`src/rtl/nibble_link_pkg.sv`:
```
// Shared definitions for the 4-bit nibble link (transmit and receive sides):
// nibble width, default word length and the handshake state encoding.
package nibble_link_pkg;

  localparam int NIBBLE_W        = 4;
  localparam int NIBBLES_DEFAULT = 8;

  // 2'b11 is never entered; any block using this type decodes it as IDLE.
  typedef enum logic [1:0] {
    IDLE    = 2'b00,
    PRESENT = 2'b01,
    RELEASE = 2'b10
  } link_state_t;

  // Even parity bit for one nibble (ones in nibble plus parity bit is even).
  function automatic logic nibble_parity(input logic [NIBBLE_W-1:0] nib);
    return ^nib;
  endfunction

endpackage

```
`src/rtl/nibble_sync.sv`:
```
// Parameterised flop chain that brings an asynchronous level into the clk
// domain. STAGES must be at least 2.
module nibble_sync #(
  parameter int STAGES = 2
) (
  input  logic clk,
  input  logic rst,
  input  logic d,
  output logic q
);

  logic [STAGES-1:0] chain_reg;

  // Shift the raw input through the chain; reset clears every stage.
  always_ff @(posedge clk) begin
    if (rst) begin
      chain_reg <= '0;
    end else begin
      chain_reg <= {chain_reg[STAGES-2:0], d};
    end
  end

  assign q = chain_reg[STAGES-1];

endmodule

```
`src/rtl/pcpi_result_nibble_tx.sv`:
```
// Transmit side of the nibble link: serialises a PCPI result word LSB nibble
// first over a 4-phase valid/ack handshake. tx_ack is asynchronous and passes
// through a nibble_sync chain before the FSM sees it.
// Optional build macro NIBBLE_TX_PARITY_EN adds a registered even-parity bit
// on tx_parity; without it tx_parity is tied low.
module pcpi_result_nibble_tx
  import nibble_link_pkg::*;
#(
  parameter int NIBBLES     = NIBBLES_DEFAULT,
  parameter int SYNC_STAGES = 2
) (
  input  logic                      clk,
  input  logic                      rst,
  input  logic                      load_valid,
  input  logic [NIBBLE_W*NIBBLES-1:0] load_data,
  output logic                      load_ready,
  output logic [NIBBLE_W-1:0]       tx_nibble,
  output logic                      tx_valid,
  input  logic                      tx_ack,
  output logic                      tx_parity,
  output logic                      busy,
  output logic                      done
);

  localparam int W     = NIBBLE_W * NIBBLES;
  localparam int CNT_W = (NIBBLES > 1) ? $clog2(NIBBLES) : 1;
  localparam logic [CNT_W-1:0] LAST = CNT_W'(NIBBLES - 1);

  link_state_t          state_reg;
  logic [W-1:0]         shift_reg;
  logic [W-1:0]         shift_next;
  logic [CNT_W-1:0]     count_reg;
  logic [NIBBLE_W-1:0]  tx_nibble_reg;
  logic                 tx_valid_reg;
  logic                 busy_reg;
  logic                 done_reg;
  logic                 ack_s;

  nibble_sync #(
    .STAGES(SYNC_STAGES)
  ) u_ack_sync (
    .clk(clk),
    .rst(rst),
    .d  (tx_ack),
    .q  (ack_s)
  );

  // Next nibble is always the low bits of the word shifted down by one nibble.
  assign shift_next = shift_reg >> NIBBLE_W;

  // Hold off loads while the host still has ack up, so a stale ack can never
  // complete a handshake for the new word.
  assign load_ready = (state_reg == IDLE) && !ack_s && !rst;

`ifdef NIBBLE_TX_PARITY_EN
  logic tx_parity_reg;
`endif

  // Handshake FSM with registered pin outputs.
  always_ff @(posedge clk) begin
    if (rst) begin
      state_reg     <= IDLE;
      shift_reg     <= '0;
      count_reg     <= '0;
      tx_nibble_reg <= '0;
      tx_valid_reg  <= 1'b0;
      busy_reg      <= 1'b0;
      done_reg      <= 1'b0;
`ifdef NIBBLE_TX_PARITY_EN
      tx_parity_reg <= 1'b0;
`endif
    end else begin
      done_reg <= 1'b0;
      case (state_reg)
        IDLE: begin
          if (load_valid && load_ready) begin
            shift_reg     <= load_data;
            count_reg     <= '0;
            state_reg     <= PRESENT;
            tx_valid_reg  <= 1'b1;
            tx_nibble_reg <= load_data[NIBBLE_W-1:0];
            busy_reg      <= 1'b1;
`ifdef NIBBLE_TX_PARITY_EN
            tx_parity_reg <= nibble_parity(load_data[NIBBLE_W-1:0]);
`endif
          end
        end
        PRESENT: begin
          if (ack_s) begin
            state_reg    <= RELEASE;
            tx_valid_reg <= 1'b0;
          end
        end
        RELEASE: begin
          if (!ack_s) begin
            if (count_reg == LAST) begin
              state_reg     <= IDLE;
              done_reg      <= 1'b1;
              tx_nibble_reg <= '0;
              busy_reg      <= 1'b0;
`ifdef NIBBLE_TX_PARITY_EN
              tx_parity_reg <= 1'b0;
`endif
            end else begin
              shift_reg     <= shift_next;
              count_reg     <= count_reg + CNT_W'(1);
              state_reg     <= PRESENT;
              tx_valid_reg  <= 1'b1;
              tx_nibble_reg <= shift_next[NIBBLE_W-1:0];
`ifdef NIBBLE_TX_PARITY_EN
              tx_parity_reg <= nibble_parity(shift_next[NIBBLE_W-1:0]);
`endif
            end
          end
        end
        default: begin
          state_reg     <= IDLE;
          tx_valid_reg  <= 1'b0;
          tx_nibble_reg <= '0;
          busy_reg      <= 1'b0;
`ifdef NIBBLE_TX_PARITY_EN
          tx_parity_reg <= 1'b0;
`endif
        end
      endcase
    end
  end

  assign tx_nibble = tx_nibble_reg;
  assign tx_valid  = tx_valid_reg;
  assign busy      = busy_reg;
  assign done      = done_reg;

`ifdef NIBBLE_TX_PARITY_EN
  assign tx_parity = tx_parity_reg;
`else
  assign tx_parity = 1'b0;
`endif

endmodule

```
`config.mk`:
```
export PLATFORM = asap7
export DESIGN_NAME = pcpi_result_nibble_tx
export DESIGN_NICKNAME = d
export VERILOG_FILES = /design/src/rtl/nibble_link_pkg.sv /design/src/rtl/nibble_sync.sv /design/src/rtl/pcpi_result_nibble_tx.sv
export SDC_FILE = /design/constraint.sdc
export NUM_CORES = 1
export LEC_CHECK = 0
export BUFFER_PORTS_ARGS = -buffer_cell BUFx4_ASAP7_75t_R
export CORE_MARGIN = 1
export CORE_UTILIZATION = 56
export CORNER = WC
export DETAILED_ROUTE_END_ITERATION = 10
export GPL_TIMING_DRIVEN = 0
export PLACE_DENSITY = 0.85
export SLEW_MARGIN = 20
export SYNTH_ARGS = -nofsm -noshare
export SYNTH_HDL_FRONTEND = slang
export SYNTH_SLANG_ARGS = --single-unit
```
`constraint.sdc`:
```
# times in ps, capacitances in fF
create_clock -name clk -period 580 [get_ports clk]
set_input_delay 0 -clock clk [delete_from_list [all_inputs] [get_ports clk]]
set_output_delay 0 -clock clk [all_outputs]
set_load 5 [all_outputs]
```
# Word-level counts from Yosys, hierarchy flattened
# Index checks and enable logic that the tools add are counted.
[word_totals]
ff_bits = 46
latch_bits = 0
ram_bits = 0
romBits = 0
inputBits = 36
elab_cells = 58
memories = 0
[op_classes]
n_addsub = 1
multipliers = 0
n_div = 0
n_lt_le_gt_ge = 0
eq_ne = 8
shift = 0
muxes = 26
bitwise = 2
n_reduce_logical = 13
[op_table]
columns = ["cell", "n"]
rows = [
  ["two-way mux 32 bit", 3],
  ["case mux 32 bit (2 select lines)", 1],
  ["two-way mux 4 bit", 3],
  ["case mux 4 bit (3 select lines)", 1],
  ["AND reduction 4 bit", 3],
  ["two-way mux 3 bit", 3],
  ["two-way mux 1 bit", 8],
  ["two-way mux 2 bit", 3],
  ["!= test 2 bit, second input constant", 3],
  ["case mux 1 bit (3 select lines)", 2],
  ["case mux 2 bit (3 select lines)", 1],
  ["case mux 3 bit (2 select lines)", 1],
  ["AND reduction 3 bit", 2],
  ["!= test 2 x 1 -> 1 bit, second input constant", 2],
  ["adder 3 x 1 -> 3 bit, second input constant", 1],
  ["equality test 3 bit, second input constant", 1],
  ["logical AND 1 bit", 3],
  ["OR reduction 3 bit", 1],
  ["equality test 2 x 1 -> 1 bit, second input constant", 1],
  ["equality test 2 bit, second input constant", 1],
  ["logical NOT 1 bit", 2],
  ["logical NOT 2 bit", 1],
  ["inverter 1 bit", 2],
  ["nonzero test 2 bit", 1],
]

# Logic depth before layout (Yosys ltp)
[depth]
ltp_word = 6
depth_mapped = 8
mapped_depth_nobuf = 4

# By module
# A second synthesis with hierarchy kept.
[unflattened]
hier_cells = 308
area_unflattened_um2 = 39.905
[by_module_without_submodules]
columns = ["mod", "instances", "cells_each", "area_per_inst_um2", "seq_area_each_um2"]
rows = [
  ["pcpi_result_nibble_tx", 1, 302, 38.987, 11.664],
  ["nibble_sync", 1, 6, 0.919, 0.583],
]

# Worst setup path before layout
# OpenSTA, ideal clock, no wires.
[synth_path]
path_type = "flip-flop to flip-flop"
from = "register state_reg[1]"
to = "register shift_reg[15]"
arrival_time_ps = 369.3
required_time_ps = 553.2
setup_slack_ps = 183.8
stages_incl_launch_ff = 8
cell_sequence = "DFFHQNx1 > BUFx6f > OR4x1 > NAND2x2 > OR3x2 > BUFx3 > OA211x2 > BUFx6f"
[synth_between]
elab_chain_cells = 6
elab_cells_between_ends = 11
[synth_lines]
columns = ["item", "line", "text"]
rows = [
  ["from (decl)", "pcpi_result_nibble_tx.sv:29", "link_state_t state_reg;"],
  ["from (signal assigned)", "pcpi_result_nibble_tx.sv:62", "state_reg <= IDLE;"],
  ["from (signal assigned)", "pcpi_result_nibble_tx.sv:79", "state_reg <= PRESENT;"],
  ["from (signal assigned)", "pcpi_result_nibble_tx.sv:90", "state_reg <= RELEASE;"],
  ["logical NOT 2 bit", "pcpi_result_nibble_tx.sv:53, pcpi_result_nibble_tx.sv:74", ""],
  ["logical AND 1 bit (2 in a row)", "pcpi_result_nibble_tx.sv:53", "assign load_ready = (state_reg == IDLE) && !ack_s && !rst;"],
  ["logical AND 1 bit", "pcpi_result_nibble_tx.sv:76", "if (load_valid && load_ready) begin"],
  ["!= test 2 x 1 -> 1 bit (no source line)", "-", ""],
  ["AND reduction 4 bit (no source line)", "-", ""],
  ["to (signal assigned)", "pcpi_result_nibble_tx.sv:77", "shift_reg <= load_data;"],
  ["to (signal assigned)", "pcpi_result_nibble_tx.sv:105", "shift_reg <= shift_next;"],
  ["to (decl)", "pcpi_result_nibble_tx.sv:30", "logic [W-1:0] shift_reg;"],
]
# Parallel ways exist; a longest one is shown, timed or not.
# A chain may end at the register's enable or synchronous reset.

# Worst setup path after layout
[layout_path]
from = "register count_reg[0]"
to = "register shift_reg[7]"
[layout_between]
elab_chain_cells = 3
[layout_lines]
columns = ["item", "line", "text"]
rows = [
  ["from (decl)", "pcpi_result_nibble_tx.sv:32", "logic [CNT_W-1:0] count_reg;"],
  ["from (signal assigned)", "pcpi_result_nibble_tx.sv:106", "count_reg <= count_reg + CNT_W'(1);"],
  ["equality test 3 bit", "pcpi_result_nibble_tx.sv:96", "if (count_reg == LAST) begin"],
  ["!= test 2 bit (no source line)", "-", ""],
  ["AND reduction 4 bit (no source line)", "-", ""],
]
# No other way between the ends.

==> qor.log <==
INFO  outcome        status=finished, final reports clean
INFO  cells_and_area layout.filler_cells=371
INFO  clocking       cts_buffer_depth=2
INFO  placement      buffer_ports.inserted=42
INFO  synth          synth_area_leaders=DFFHQNx1_ASAP7_75t_R 30%, AO31x2_ASAP7_75t_R 14%, BUFx6f_ASAP7_75t_R 7.2%
INFO  timing         timing.fmax=2280MHz
INFO  cells_and_area layout_common_cells=43 x BUFx2_ASAP7_75t_R, 42 x DFFHQNx1_ASAP7_75t_R, 42 x BUFx4_ASAP7_75t_R, 37 x INVx1_ASAP7_75t_R, 32 x AO21x1_ASAP7_75t_R
INFO  timing         final_period_demand_of_the_worst_path=439ps
INFO  synth          synth-adder-area-share=0
INFO  synth          yosysUniqueCellTypes=32
INFO  floorplan      floorplan.rows=31
INFO  routing        viasPerCell=6.86
INFO  timing         hold_ws=2.81ps
INFO  synth          yosys.area_share.simple=0.159
INFO  clocking       cts-buffers-inserted=5
INFO  timing         slew_of_the_pin_with_the_lowest_slew_margin=128ps
INFO  routing        via_count=2930
INFO  synth          asyncSetResetFlopFracSynth=0
INFO  critical_path  setup.worst_path.start_class=flop
INFO  critical_path  criticalPathCategory=flop to flop
INFO  routing        drt_pre_antenna_iters=4
INFO  timing         setup_viol=0
INFO  timing         grt_setup_unrepaired=false
INFO  placement      gp_routability_congestion=0.561
INFO  synth          netlist.area_leader.share=0.301
INFO  synth          largest_family_of_logic_cells_by_synthesized_area=compound AO/OA/AOI/OAI gates
INFO  global_routing grt_first_pass_wirelength=1220microns
INFO  synth          synth_area_leader_cell=DFFHQNx1_ASAP7_75t_R
INFO  global_routing grt_use_total=0.0855
INFO  floorplan      die_area=111squm
INFO  synth          synth_compound_area_frac=0.351
INFO  critical_path  reg2reg_depth=6
INFO  cells_and_area syn_to_final_growth=18.8%
INFO  synth          synthXorXnorAreaFrac=0.00394
INFO  clocking       post_cts_setup_bufs=0
INFO  timing         post-route-worst-setup-slack=141ps
INFO  clocking       hold_buf_cts=8
INFO  pwr            irDropWorstVdd=0.912mV
INFO  timing         worst_slew_margin_relative_to_its_limit=0.599
INFO  clocking       cts_tree=built
INFO  timing         final_hold_viol_count=0
INFO  global_routing grt_start_max_net_pins=13
INFO  critical_path  cp.required=641ps
INFO  timing         slew_viol_final=0
INFO  floorplan      start_util=0.573
INFO  clocking       clkTransAtPathRegs=57ps
INFO  min_path       whs_endpoint=tx_nibble[0]$_SDFFE_PP0P_
INFO  placement      worst_setup_slack_before_clock_tree_synthesis=156ps
INFO  critical_path  r2r-start=count_reg[0]$_SDFFE_PP0P_
INFO  synth          mean_syn_cell_area=0.134squm
INFO  synth          synth_area=40.7squm
INFO  synth          syn-num-nets=340
INFO  min_path       hold_path_startpoint=load_data[0]
INFO  routing        postRouteAntennaNets=0
INFO  cells_and_area mostFrequentLayoutCell=BUFx2_ASAP7_75t_R
INFO  placement      detailedPlacementHpwl=572microns
INFO  pwr            p_per_area=3320nW/um^2
INFO  pwr            leakage=639nW
INFO  synth          synth_ff_type=DFFHQNx1_ASAP7_75t_R
INFO  job            drv_cap=0
INFO  floorplan      die_w=10.5microns
INFO  routing        wl_per_cell=1.77microns
INFO  critical_path  worstSetupEndpointType=flop
INFO  synth          synth_seq_cells=42
INFO  timing         timing.setup.tns=0ps
INFO  cells_and_area largest_register_ffs=28
INFO  timing         clock_skew=9.38ps
INFO  global_routing grt_pass1_vias=2697
INFO  cells_and_area final_layout_size_suffix_gt1_frac=0.512
INFO  cells_and_area antennaDiodeCount=0
INFO  clocking       htree_num_levels=2
INFO  routing        detail_route.wirelength=755microns
INFO  min_path       worstHoldPathType=input pin to flop
INFO  clocking       clock-root-buffer=BUFx2_ASAP7_75t_R
INFO  critical_path  critPathArrivalTime=500ps
INFO  critical_path  regToRegEndpoint=shift_reg[7]$_SDFFE_PP0P_
INFO  routing        dr.first_iter.drc_count=54
INFO  floorplan      io_pins=45
INFO  cells_and_area final_nets=400
INFO  min_path       whs_path_depth=4
INFO  critical_path  crit_path_max_fanout=10
INFO  clocking       cts_resized=0
INFO  critical_path  reg2reg_setup_slack=141ps
INFO  clocking       cts_sinks=42
INFO  floorplan      placeableCoreArea=71.0squm
INFO  routing        drcViolationCount=0
INFO  global_routing gr-total-overflow=0
INFO  clocking       clkLatencyLatePin=81ps
INFO  synth          synth_cells=304
INFO  timing         layout_worst_path_cycle_share=0.756
INFO  synth          ys_seq_area_frac=0.301
INFO  floorplan      die_height=10.5microns
INFO  synth          synth.yosys.warnings=1
## where the power goes
part	leakage [nW]	total, W	internal, W	switching (W)
Sequential	113	0.0000750	0.0000732	0.00000177
Combinational	514	0.0000486	0.0000276	0.0000205
Clock	11.8	0.0000369	0.0000163	0.0000206
Total	639	0.000161	0.000117	0.0000429
## logic make-up after synthesis
logic type / count (synthesis)
AOI/OAI and AO/OA: 99
buffers and inverters: 92
and+or+nand+nor: 69
DFF: 42
xor gates and xnor gates: 1
other: 1
## final cells by class
| type | count | area (sq um) | share of cell area |
|---|---|---|---|
| tie cells | 1 | 0.0437 | 0.000905 |
| repair buffers | 53 | 5.09 | 0.105 |
| well taps | 62 | 1.81 | 0.0374 |
| plain buffers | 53 | 5.77 | 0.119 |
| inverters | 39 | 1.74 | 0.0359 |
| clock buffers | 8 | 0.758 | 0.0157 |
| flip-flops and latches | 42 | 12.2 | 0.253 |
| multi-input cells | 169 | 20.9 | 0.432 |
## synth_stat cells (6+ instances only)
library cell and number:
DFFHQNx1_ASAP7_75t_R 42, INVx1_ASAP7_75t_R 37, AO21x1_ASAP7_75t_R 32, AND3x1_ASAP7_75t_R 27, BUFx2_ASAP7_75t_R 26, OA211x2_ASAP7_75t_R 25, AO31x2_ASAP7_75t_R 24, BUFx6f_ASAP7_75t_R 20
NOR2x1_ASAP7_75t_R 9, AND2x2_ASAP7_75t_R 8, NAND2x1_ASAP7_75t_R 7, OR4x1_ASAP7_75t_R 6
## worst max-delay path, stage by stage, from the launching register on
cell and delay, ps:
DFFHQNx1_ASAP7_75t_R 120, OR4x1_ASAP7_75t_R 90, NAND2x2_ASAP7_75t_R 46, OR3x2_ASAP7_75t_R 47, BUFx3_ASAP7_75t_R 43, OA211x2_ASAP7_75t_R 47
BUFx6f_ASAP7_75t_R 24
## metal layers
metal | track usage | routed length [microns] | vias up
M3 | 0.168 | 363 | 200
M2 | 0.205 | 286 | 1538
M7 | 0 | 0 | -
M5 | 0.0291 | 34 | 0
M1 | - | - | 1157
M4 | 0.0121 | 71 | 35
M6 | 0 | 0 | 0
## worst max path at each step
| stage | from | to | cells after the start |
|---|---|---|---|
| global placement | state_reg[1]$_SDFFE_PP0P_ | shift_reg[7]$_SDFFE_PP0P_ | 7 |
| CTS | count_reg[0]$_SDFFE_PP0P_ | shift_reg[7]$_SDFFE_PP0P_ | 6 |
| global route | count_reg[0]$_SDFFE_PP0P_ | shift_reg[6]$_SDFFE_PP0P_ | 6 |
| finish | count_reg[0]$_SDFFE_PP0P_ | shift_reg[7]$_SDFFE_PP0P_ | 6 |
| detailed placement | state_reg[1]$_SDFFE_PP0P_ | shift_reg[6]$_SDFFE_PP0P_ | 7 |
| floorplan | state_reg[1]$_SDFFE_PP0P_ | shift_reg[15]$_SDFFE_PP0P_ | 7 |
## per-stage QoR
step	total power, W	std cells	util	area (sq um)
2_1_floorplan	0.000115	304	-	40.7
3_3_place_gp	0.000125	408	0.659	46.8
3_5_place_dp	0.000125	408	0.659	46.8
4_1_cts	0.000161	424	0.678	48.1
5_1_grt	0.000165	427	0.681	48.3
6_report	0.000161	427	0.681	48.3
Note: power is estimated with default switching activity, not from simulation.
